`config.mk`:
```
export PLATFORM = asap7
export DESIGN_NAME = hidden_layer_sequencer
export DESIGN_NICKNAME = d
export VERILOG_FILES = /design/src/rtl/hidden_layer_pkg.sv /design/src/rtl/hidden_weight_bank.sv /design/src/rtl/hidden_layer_sequencer.sv
export SDC_FILE = /design/constraint.sdc
export NUM_CORES = 1
export LEC_CHECK = 0
export BUFFER_PORTS_ARGS = -buffer_cell BUFx4_ASAP7_75t_R
export CORE_AREA = 1.2 1.2 19.8 20
export CORNER = TC
export CTS_BUF_LIST = BUFx8_ASAP7_75t_R
export DETAILED_ROUTE_END_ITERATION = 12
export DIE_AREA = 0 0 21 21.2
export PLACE_DENSITY = 0.61
export SETUP_SLACK_MARGIN = 40.0
export SLEW_MARGIN = 0
export SYNTH_ARGS = -nofsm -noshare
export SYNTH_HDL_FRONTEND = slang
export SYNTH_SLANG_ARGS = --single-unit
```
`constraint.sdc`:
```
# times in ps, capacitances in fF
create_clock -name clk_i -period 543 [get_ports clk_i]
set_clock_uncertainty 15 [all_clocks]
set_input_delay 81.45 -clock clk_i [delete_from_list [all_inputs] [get_ports clk_i]]
set_output_delay 81.45 -clock clk_i [all_outputs]
set_load 5 [all_outputs]
```
`src/rtl/hidden_layer_pkg.sv`:
```
// Shared widths, defaults and state encoding for the hidden-layer sequencer.
package hidden_layer_pkg;

  localparam int unsigned NUM_NEURONS_DEF = 4;
  localparam int unsigned W_W_DEF         = 8;
  localparam int unsigned ACC_W_DEF       = 10;
  localparam int unsigned X_W_DEF         = 4;

  typedef enum logic [1:0] {
    ST_IDLE    = 2'd0,
    ST_ISSUE   = 2'd1,
    ST_CAPTURE = 2'd2,
    ST_DONE    = 2'd3
  } state_t;

endpackage

```
`src/rtl/hidden_weight_bank.sv`:
```
// Per-neuron packed weight register file: one synchronous write port, one
// asynchronous read port, cleared by reset.
module hidden_weight_bank #(
  parameter int unsigned DEPTH  = 4,
  parameter int unsigned ADDR_W = 2,
  parameter int unsigned DATA_W = 32
) (
  input  logic              clk,
  input  logic              rst_n,
  input  logic              wr_en,
  input  logic [ADDR_W-1:0] wr_addr,
  input  logic [DATA_W-1:0] wr_data,
  input  logic [ADDR_W-1:0] rd_addr,
  output logic [DATA_W-1:0] rd_data
);

  logic [DATA_W-1:0] bank_q [DEPTH];

  always_ff @(posedge clk or negedge rst_n) begin
    if (!rst_n) begin
      for (int k = 0; k < int'(DEPTH); k++) bank_q[k] <= '0;
    end else if (wr_en) begin
      for (int k = 0; k < int'(DEPTH); k++) begin
        if (wr_addr == ADDR_W'(k)) bank_q[k] <= wr_data;
      end
    end
  end

  assign rd_data = bank_q[rd_addr];

endmodule

```
`src/rtl/hidden_layer_sequencer.sv`:
```
// Time-multiplexes one shared hidden_neuron datapath across NUM_NEURONS logical
// neurons and gathers the activations into a layer result vector.
module hidden_layer_sequencer
  import hidden_layer_pkg::*;
#(
  parameter int unsigned NUM_NEURONS = NUM_NEURONS_DEF,
  parameter int unsigned ADDR_W      = 2,
  parameter int unsigned W_W         = W_W_DEF,
  parameter int unsigned ACC_W       = ACC_W_DEF,
  parameter int unsigned X_W         = X_W_DEF
) (
  input  logic                       clk_i,
  input  logic                       rst_i,
  input  logic                       start_i,
  input  logic [X_W-1:0]             x_i,
  input  logic                       wr_en_i,
  input  logic [ADDR_W-1:0]          wr_addr_i,
  input  logic [X_W*W_W-1:0]         wr_data_i,
  output logic                       busy_o,
  output logic                       done_o,
  output logic                       layer_valid_o,
  output logic [NUM_NEURONS*ACC_W-1:0] layer_o,
  output logic                       wr_err_o,
  output logic                       nrn_en_o,
  output logic [X_W-1:0]             nrn_x_o,
  output logic [X_W*W_W-1:0]         nrn_w_o,
  input  logic [ACC_W-1:0]           nrn_result_i
);

  localparam int unsigned WORD_W = X_W * W_W;

  state_t            state, state_next;
  logic [ADDR_W-1:0] idx;
  logic [X_W-1:0]    x_q;
  logic              last;
  logic              start_acc;
  logic              wr_ok;
  logic              wr_bad;
  logic              busy_d, done_d, en_d;

  assign last      = (idx == ADDR_W'(NUM_NEURONS - 1));
  assign start_acc = (state == ST_IDLE) && start_i;
  assign wr_ok     = wr_en_i && (state == ST_IDLE) && (32'(wr_addr_i) < NUM_NEURONS);
  assign wr_bad    = wr_en_i && !wr_ok;

  // State register
  always_ff @(posedge clk_i or negedge rst_i) begin
    if (!rst_i) state <= ST_IDLE;
    else        state <= state_next;
  end

  // Next-state logic
  always_comb begin
    state_next = state;
    case (state)
      ST_IDLE:    if (start_i) state_next = ST_ISSUE;
      ST_ISSUE:   state_next = ST_CAPTURE;
      ST_CAPTURE: state_next = last ? ST_DONE : ST_ISSUE;
      ST_DONE:    state_next = ST_IDLE;
      default:    state_next = ST_IDLE;
    endcase
  end

  // Output decode on the upcoming state so the flops line up with the state
  always_comb begin
    busy_d = 1'b0;
    done_d = 1'b0;
    en_d   = 1'b0;
    busy_d = (state_next != ST_IDLE);
    done_d = (state_next == ST_DONE);
    en_d   = (state_next == ST_ISSUE);
  end

  always_ff @(posedge clk_i or negedge rst_i) begin
    if (!rst_i) begin
      busy_o   <= 1'b0;
      done_o   <= 1'b0;
      nrn_en_o <= 1'b0;
    end else begin
      busy_o   <= busy_d;
      done_o   <= done_d;
      nrn_en_o <= en_d;
    end
  end

  // Input latch, neuron index, result capture and sticky flags
  always_ff @(posedge clk_i or negedge rst_i) begin
    if (!rst_i) begin
      x_q           <= '0;
      idx           <= '0;
      layer_o       <= '0;
      layer_valid_o <= 1'b0;
      wr_err_o      <= 1'b0;
    end else begin
      if (start_acc) begin
        x_q           <= x_i;
        idx           <= '0;
        layer_valid_o <= 1'b0;
      end
      if (state == ST_CAPTURE) begin
        for (int k = 0; k < int'(NUM_NEURONS); k++) begin
          if (idx == ADDR_W'(k)) layer_o[k*ACC_W +: ACC_W] <= nrn_result_i;
        end
        if (!last) idx <= idx + ADDR_W'(1);
      end
      if (state == ST_DONE) layer_valid_o <= 1'b1;
      if (wr_bad)           wr_err_o      <= 1'b1;
    end
  end

  hidden_weight_bank #(
    .DEPTH  (NUM_NEURONS),
    .ADDR_W (ADDR_W),
    .DATA_W (WORD_W)
  ) u_bank (
    .clk     (clk_i),
    .rst_n   (rst_i),
    .wr_en   (wr_ok),
    .wr_addr (wr_addr_i),
    .wr_data (wr_data_i),
    .rd_addr (idx),
    .rd_data (nrn_w_o)
  );

  assign nrn_x_o = x_q;

endmodule

```
==> flow_summary.yaml, run 1 <==
global_routing:
  track_usage_pct: 8.683
  grt_pass1_wl_um: 4890
  grt_overflow: 0
  grtUsagem4_pct: 2.695
  use_m2_pct: 20.44
  grt_pass1_vias: 8956
  gr-usage-m3_pct: 17.25
  grt_max_degree: 128
  top_usage_layer: "M2"
worst_setup_path:
  path_cells: "BUFx10, BUFx24, OA211x2, AO21x1, BUFx4"
  required_ps: 447
  end_kind: "primary output"
  critPathMaxFanout: 90
  criticalPathCategory: "flip-flop to primary output"
  worstPathArrival_ps: 408
  slowest_stage: "OA211x2"
  max_stage_delay_ps: 66
  cp-start-kind: "flip-flop"
cells_and_area:
  fillers: 1854
  drive_gt1_share_pct: 26.31
  nets: 1264
  area_delta_synth_final_pct: 17.23
  final_cells: 1362
  n_antenna_cell: 0
sta:
  hold_viol_final: 0
  layout_min_cycle_time_ps: 504.0
  final-setup-viol-count: 0
  tightest_slew_ps: 257.3
  fin_crit_sh_pct: 92.82
  drv_slew: 0
  tns_ps: 0
  max_slew_margin_pct: 19.61
  rsz0062_at_grt: "no"
  clock.fmax_ghz: 1.984
cts:
  path_clk_slew_ps: 19
  post-cts-setup-buffer-count: 0
  cts.path.max_buffers: 2
  h-tree-depth: 4
  post_cts_resized: 0
  cts_made_buffers: 17
  cts_tree: "built"
  clk_latency_ps: 66
  cts_root_buf: "BUFx8"
  ctsHoldBuffers: 0
  cts.sinks: 181
synthesis:
  synthDistinctLibCells: 32
  synth_cells: 953
  ys_seq_elements: 181
  ys_seq_area_share_pct: 50.32
  synth.avg_cell_area_um2: 0.1431
  yosysWarnings: 1
  syn_area_um2: 136.4
drt:
  firstDrtPassIters: 4
  wirelength_um: 3176
  drc: 0
  via_per_inst: 7.241
  wire_per_inst_um: 2.332
  ant_nets: 0
  num_vias: 9862
  dr.first_iter.drc_count: 322
power_and_ir_drop:
  power_density_nw_per_um2: 13830
  cellLeakagePower_nw: 103.4
  pwr-share-seq_pct: 35.9
  p_int_w: 0.001339
  irDropWorstVdd_mv: 4.247
  clkPwrFrac_pct: 12.7
  p_sw_share_pct: 39.43
  p_switching_w: 0.0008717
  p_comb_share_pct: 51.5
floorplan:
  fp.coreArea_um2: 345.1
  initial_core_util_pct: 39.51
  fp.dieH_um: 21.20
  fp-row-count: 69
  die_area_um2: 445.2
  fp.dieW_um: 21
  io_pins: 133
run:
  cap_viol_max_count: 0
placed_design:
  io_buffers: 132
  dp_hpwl_um: 1955
  gp_congestion: 0.5563
  dp.cells: 1330
worst_hold_path:
  hp-class: "primary input to asynchronous set/reset pin"
status:
  status: "finished, final reports clean"
-- power by group through the flow --
| stage | Combinational [W] | Sequential, W | Clock [W] |
|---|---|---|---|
| global placement | 0.00113 | 0.000804 | 0 |
| detailed placement | 0.00114 | 0.000805 | 0 |
| finish | 0.00114 | 0.000793 | 0.000280 |
| CTS | 0.00114 | 0.000795 | 0.000283 |
| floorplan | 0.000890 | 0.000785 | 0 |
| global route | 0.00119 | 0.000805 | 0.000294 |
-- synth_stat cells, drive strengths merged --
cell type / instances / share of area, %
NAND3: 1 / 0.12
OA211: 32 / 2.7
AND4: 34 / 2.5
OR2: 1 / 0.064
INV: 153 / 4.9
NAND2: 34 / 2.2
OR3: 1 / 0.064
OAI21: 1 / 0.086
AND3: 3 / 0.29
AOI22: 1 / 0.11
OR4: 35 / 2.6
OR5: 10 / 0.86
AO21: 195 / 13
OAI22: 1 / 0.11
OA21: 45 / 3.4
BUF: 89 / 6.2
TIEHI: 1 / 0.032
AOI211: 1 / 0.13
AOI21: 34 / 2.9
NOR2: 68 / 4.4
AND5: 31 / 2.8
DFFASRHQN: 181 / 50
AND2: 1 / 0.11
-- routing by layer --
layer | vias to the layer above | routed length, um
M1 | 3574 | -
M2 | 5608 | 1232
M3 | 592 | 1549
M4 | 88 | 309
M5 | 0 | 84
M6 | 0 | 0
M7 | - | 0
-- critical path: cells and delay by family (launching register included) --
kind	cells	cell delay, ps
buffers and inverters	3	117
AO/OA/AOI/OAI	2	92
flip-flops	1	66
-- cell type report --
class                      count  area (um^2)  area share, %
tap                          138        4.024          2.518
tie                          181        7.917          4.953
timing repair buffer         149        15.56          9.733
clock buffer                  20        3.499          2.189
clock inverter                11       0.9331         0.5838
inverter                     153        6.721          4.205
multi-input combinational    529        52.58          32.89
sequential                   181        68.61          42.93
-- path summary, 6_finish.rpt --
kind	endpoint	cells after the start	slack (ps)	start
hold reg to reg	u_bank.bank_q[64]$_DFFE_PN0P_	1	43	u_bank.bank_q[64]$_DFFE_PN0P_
max in group asynchronous	u_bank.bank_q[57]$_DFFE_PN0P_	2	385	rst_i
hold / removal	layer_o[13]$_DFFE_PN0P_	1	5	rst_i
setup / recovery	nrn_w_o[5]	5	39	idx[1]$_DFF_PN0_
min in group clk_i	nrn_x_o[1]$_DFFE_PN0P_	2	26	x_i[1]
setup reg to reg	u_bank.bank_q[111]$_DFFE_PN0P_	3	162	state[0]$_DFF_PN0_
-- cells in the final DEF, fill, tap and decap left out, drive strengths merged --
master	instances
AOI21	34
INV	164
DFFASRHQN	181
OR2	1
NAND2	34
OA21	45
BUF	169
AND5	31
AND3	3
OR5	10
AND4	34
NOR2	68
AND2	1
TIEHI	181
OAI21	1
NAND3	1
OR4	35
OAI22	1
AO21	195
AOI211	1
OA211	32
AOI22	1
OR3	1
-- metrics by stage --
stage	setup slack [ps]	total power, W	util [%]	hold WS (ps)	cell area (um^2)
finish	38.98	0.002211	46.32	4.913	159.8
global route	47.54	0.002291	46.32	6.367	159.8
CTS	108.0	0.002218	46.20	13.69	159.4
detailed placement	153.5	0.001940	44.91	44.69	155.0
global placement	156.2	0.001934	44.91	44.41	155.0
floorplan	243.3	0.001675	-	41.24	144.2
-- sequential cells by signal, summed over array words and instances, names as in the netlist --
signal	cells
u_bank.bank_q	128
layer_o	40
nrn_x_o	4
idx	2
state	2
busy_o	1
done_o	1
layer_valid_o	1
nrn_en_o	1
wr_err_o	1
-- cells by family after synthesis --
kind of cell / synth area share (%)
DFF: 50.32
AOI/OAI and AO/OA: 22.57
and+or+nand+nor: 15.99
other: 0.03208
buffers and inverters: 11.09
Power figures use the tool's default switching activity.
==> run 2: changes to the inputs <==
- CORE_AREA: 1.2 1.2 19.8 20 -> 1.2 1.2 17.1 17.3
- DIE_AREA: 0 0 21 21.2 -> 0 0 18.3 18.5
- PLACE_DENSITY: 0.61 -> 0.78
==> run 2 against run 1 <==
Compared with the run above:
- non-clock buffer count rose by 4
- the flow now finishes with violations (max-slew violations)
- global-route usage grew 1.7 points
- highest routed layer unchanged
- final cell count decreased by 1.1%
- setup slack better by 35 ps
- combinational power hardly changed
==> flow_summary.yaml, run 2 (synthesis results as in run 1) <==
power_and_ir_drop:
  p_switching_w: 0.0008925
  clkPwrFrac_pct: 13.1
  pwr-share-seq_pct: 35.8
  p_int_w: 0.001329
  power_density_nw_per_um2: 13800
  irDropWorstVdd_mv: 5.219
  p_sw_share_pct: 40.17
  p_total_w: 0.002222
  cellLeakagePower_nw: 103.7
  p_comb_share_pct: 51.1
sta:
  drv_slew: 50
  rsz0062_at_grt: "no"
  tns_ps: 0
  layout_min_cycle_time_ps: 469.3
  final-setup-viol-count: 0
  fin_crit_sh_pct: 86.43
  hold_viol_final: 0
  clock.fmax_ghz: 2.131
  tightest_slew_ps: 343.5
  max_slew_margin_pct: -7.341
drt:
  firstDrtPassIters: 4
  drc: 0
  wirelength_um: 2904
  num_vias: 9851
  wire_per_inst_um: 2.156
  dr.first_iter.drc_count: 271
  via_per_inst: 7.313
  ant_nets: 0
global_routing:
  grtUsagem4_pct: 2.718
  top_usage_layer: "M2"
  grt_pass1_wl_um: 4628
  grt_pass1_vias: 8919
  track_usage_pct: 10.42
  gr-usage-m3_pct: 21.34
  grt_overflow: 0
  use_m2_pct: 24.59
  grt_max_degree: 93
cts:
  cts.path.max_buffers: 2
  cts_made_buffers: 17
  cts_tree: "built"
  path_clk_slew_ps: 20
  h-tree-depth: 4
  cts_root_buf: "BUFx8"
  ctsHoldBuffers: 0
  post_cts_resized: 0
  post-cts-setup-buffer-count: 0
  clk_latency_ps: 65
  cts.sinks: 181
worst_setup_path:
  path_cells: "BUFx10, NAND2x1, OA211x2, AO21x1, BUFx4"
  worstPathArrival_ps: 373
  max_stage_delay_ps: 121
  cp-start-kind: "flip-flop"
  required_ps: 447
  slowest_stage: "DFFASRHQNx1"
  end_kind: "primary output"
  critPathMaxFanout: 38
  criticalPathCategory: "flip-flop to primary output"
cells_and_area:
  multiInputGateArea_um2: 52.58
  fillers: 1287
  drive_gt1_share_pct: 26.53
  top_register: "u_bank.bank_q"
  nets: 1268
  final_cell_area_um2: 161.0
  n_antenna_cell: 0
  largest_reg_flops: 128
  ff_latch_area_um2: 68.61
  area_delta_synth_final_pct: 18.09
  layout_common_cells: "DFFASRHQNx1, TIEHIx1, INVx1"
floorplan:
  io_pins: 133
  die_area_um2: 338.6
  fp.dieW_um: 18.30
  fp.dieH_um: 18.50
  initial_core_util_pct: 54.10
  fp.coreArea_um2: 252.0
  fp-row-count: 59
placed_design:
  io_buffers: 132
  dp_hpwl_um: 1903
  gp_congestion: 0.5241
  postPlaceCellArea_um2: 154.9
worst_hold_path:
  hp-class: "primary input to asynchronous set/reset pin"
run:
  cap_viol_max_count: 0
status:
  violations: "max-slew violations"
  status: "finished, violations left"
run 2: cell types whose count changed in the layout (fill, tap and decap cells not counted), moves of 2 or more:
cell,delta
BUFx3,+3
CKINVDCx5p33,+5
INVx3,-4
BUFx8,-3
BUFx6f,+2
CKINVDCx6p67,+2
run 2: worst max-delay path, delay by kind of cell, from the launching register on:
family	cells	cell delay, ps
DFF	1	121
buffers and inverters	2	90
AOI/OAI and AO/OA	2	61
and+or+nand+nor	1	14
run 2: path summary, 6_finish.rpt:
check	startpoint	end	slack, ps	cells after the start
max	idx[1]$_DFF_PN0_	nrn_w_o[20]	74	5
min	rst_i	u_bank.bank_q[8]$_DFFE_PN0P_	0.2	1
max reg2reg	idx[0]$_DFF_PN0_	layer_o[31]$_DFFE_PN0P_	178	4
min reg2reg	u_bank.bank_q[64]$_DFFE_PN0P_	u_bank.bank_q[64]$_DFFE_PN0P_	44	1
max in group asynchronous	rst_i	u_bank.bank_q[36]$_DFFE_PN0P_	310	2
min in group clk_i	x_i[1]	nrn_x_o[1]$_DFFE_PN0P_	25	2
run 2: area by class of cell:
cell class	instances	share of cell area (%)
clock buffers	17	1.847
clock inverters	15	1.938
inverters	153	4.165
multi-input cells	529	32.65
flip-flops and latches	181	42.61
well taps	118	2.137
tie cells	181	4.917
repair buffers	153	9.734
run 2: power by group through the flow:
| stage | clock, W | combinational [W] | sequential [W] |
|---|---|---|---|
| global route | 0.000304 | 0.00119 | 0.000805 |
| floorplan | 0 | 0.000890 | 0.000785 |
| detailed placement | 0 | 0.00114 | 0.000805 |
| CTS | 0.000293 | 0.00114 | 0.000794 |
| finish | 0.000291 | 0.00114 | 0.000795 |
| global placement | 0 | 0.00113 | 0.000802 |
run 2: metal layers:
layer / wire length, um / up-vias
M4: 354 / 79
M6: 0 / 0
M7: 0 / -
M1: - / 3583
M5: 73 / 0
M2: 1014 / 5405
M3: 1460 / 784
run 2: stage by stage:
stage               hold WS [ps]  setup slack, ps  std cells  util (%)
floorplan                  41.24            243.3       1133         -
finish                    0.1777            73.70       1347     63.89
global placement           43.95            147.5       1315     61.47
global route               13.00            64.26       1347     63.89
CTS                        22.35            79.46       1347     63.89
detailed placement         44.25            144.9       1315     61.47
==> run 3: changes to the inputs <==
--- a/constraint.sdc
+++ b/constraint.sdc
@@ -5,2 +5,2 @@
 set_output_delay 81.45 -clock clk_i [all_outputs]
-set_load 5 [all_outputs]
+set_load 0.5 [all_outputs]
==> run 3 against run 2 <==
Compared with the run above:
- the flow now finishes without violations
- first-iteration DRC count is 8.5% lower
- non-clock buffer count down 1
- final area fell by 0.11%
- sequential share of layout area barely moved
- critical path depth is the same
- global-route usage about the same
- count of clock-buffer cells in the layout stayed put
- combinational power shrank 18%
- highest routed layer unchanged
==> flow_summary.yaml, run 3 (synthesis results as in run 1) <==
status:
  status: "finished, final reports clean"
sta:
  drv_slew: 0
  fin_crit_sh_pct: 86.84
  clock.fmax_ghz: 2.121
  final-setup-viol-count: 0
  layout_min_cycle_time_ps: 471.5
  tightest_slew_ps: 274.9
  rsz0062_at_grt: "no"
  hold_viol_final: 0
  max_slew_margin_pct: 14.09
  tns_ps: 0
cells_and_area:
  area_delta_synth_final_pct: 17.96
  final_cell_area_um2: 160.8
  drive_gt1_share_pct: 26.47
  top_register: "u_bank.bank_q"
  nets: 1267
  largest_reg_flops: 128
  n_antenna_cell: 0
  final_cells: 1346
  layout_common_cells: "DFFASRHQNx1, TIEHIx1, INVx1"
floorplan:
  fp.dieH_um: 18.50
  io_pins: 133
  initial_core_util_pct: 54.10
  fp.coreArea_um2: 252.0
  fp-row-count: 59
  die_area_um2: 338.6
  fp.dieW_um: 18.30
drt:
  wirelength_um: 2910
  wire_per_inst_um: 2.162
  num_vias: 9706
  dr.first_iter.drc_count: 248
  drc: 0
  via_per_inst: 7.211
  ant_nets: 0
  firstDrtPassIters: 4
placed_design:
  gp_congestion: 0.5323
  dp.cells: 1314
  io_buffers: 132
  postPlaceCellArea_um2: 154.9
  dp_hpwl_um: 1901
global_routing:
  grt_pass1_vias: 8859
  track_usage_pct: 10.38
  grt_overflow: 0
  grt_max_degree: 93
  grt_pass1_wl_um: 4623
cts:
  ctsHoldBuffers: 0
  clk_latency_ps: 65
  cts_tree: "built"
  cts.path.max_buffers: 2
  cts_root_buf: "BUFx8"
  cts.sinks: 181
  post_cts_resized: 0
  h-tree-depth: 4
  post-cts-setup-buffer-count: 0
  path_clk_slew_ps: 21
  cts_made_buffers: 17
worst_setup_path:
  critPathMaxFanout: 38
  cp-start-kind: "flip-flop"
  end_kind: "primary output"
  required_ps: 447
  criticalPathCategory: "flip-flop to primary output"
  worstPathArrival_ps: 375
power_and_ir_drop:
  cellLeakagePower_nw: 104.1
  irDropWorstVdd_mv: 4.942
  p_total_w: 0.002028
  power_density_nw_per_um2: 12610
run:
  cap_viol_max_count: 0
worst_hold_path:
  hp-class: "primary input to asynchronous set/reset pin"
run 3: cell types whose count changed in the layout (fill, tap and decap cells not counted):
cell	delta
CKINVDCx8	+3
CKINVDCx5p33	-2
CKINVDCx6p67	-2
INVx8	+2
BUFx10	+1
BUFx3	-1
BUFx6f	-1
INVx3	-1
INVx4	-1
INVx5	+1
run 3: critical path: stages, from the launching register on:
cell and delay (ps):
DFFASRHQNx1 130, BUFx10 62, NAND2x1 13, OA211x2 37, AO21x1 24, BUFx4 27
run 3: power by group:
group | switching, W | internal, W
clock network | 0.000172 | 0.000128
registers | 0.000125 | 0.000670
logic | 0.000407 | 0.000527
total | 0.000703 | 0.00132
run 3: path summary, 6_finish.rpt:
check / from / end / slack [ps] / cells past startpoint
setup / recovery: idx[1]$_DFF_PN0_ / nrn_w_o[24] / 71 / 5
hold / removal: rst_i / u_bank.bank_q[8]$_DFFE_PN0P_ / 14 / 1
setup reg to reg: idx[1]$_DFF_PN0_ / layer_o[36]$_DFFE_PN0P_ / 177 / 3
hold reg to reg: u_bank.bank_q[64]$_DFFE_PN0P_ / u_bank.bank_q[64]$_DFFE_PN0P_ / 45 / 1
max in group asynchronous: rst_i / u_bank.bank_q[67]$_DFFE_PN0P_ / 356 / 2
min in group clk_i: x_i[0] / nrn_x_o[0]$_DFFE_PN0P_ / 28 / 2
run 3: metrics by stage:
stage / setup slack, ps / hold WS (ps) / util, %
CTS: 77.89 / 25.60 / 63.82
floorplan: 259.7 / 41.24 / -
global placement: 151.5 / 44.17 / 61.46
detailed placement: 148.2 / 44.83 / 61.46
global route: 57.22 / 23.69 / 63.82
finish: 71.48 / 13.81 / 63.82
run 3: cell type report:
class,instances,area [um^2]
tie cells,181,7.917
multi-input cells,529,52.58
clock inverters,15,2.974
well taps,118,3.441
fillers,1310,91.20
clock buffers,17,2.974
inverters,153,6.707
flip-flops and latches,181,68.61
repair buffers,152,15.64
run 3: metal layers:
metal / share of wire (%) / routed length, um / track usage [%] / vias to the layer above
M4: 12 / 351 / 2.332 / 81
M2: 35 / 1005 / 24.54 / 5315
M5: 3.1 / 91 / 2.737 / 0
M6: 0 / 0 / 0 / 0
M1: - / - / - / 3581
M3: 50 / 1462 / 21.26 / 729
M7: 0 / 0 / 0 / -
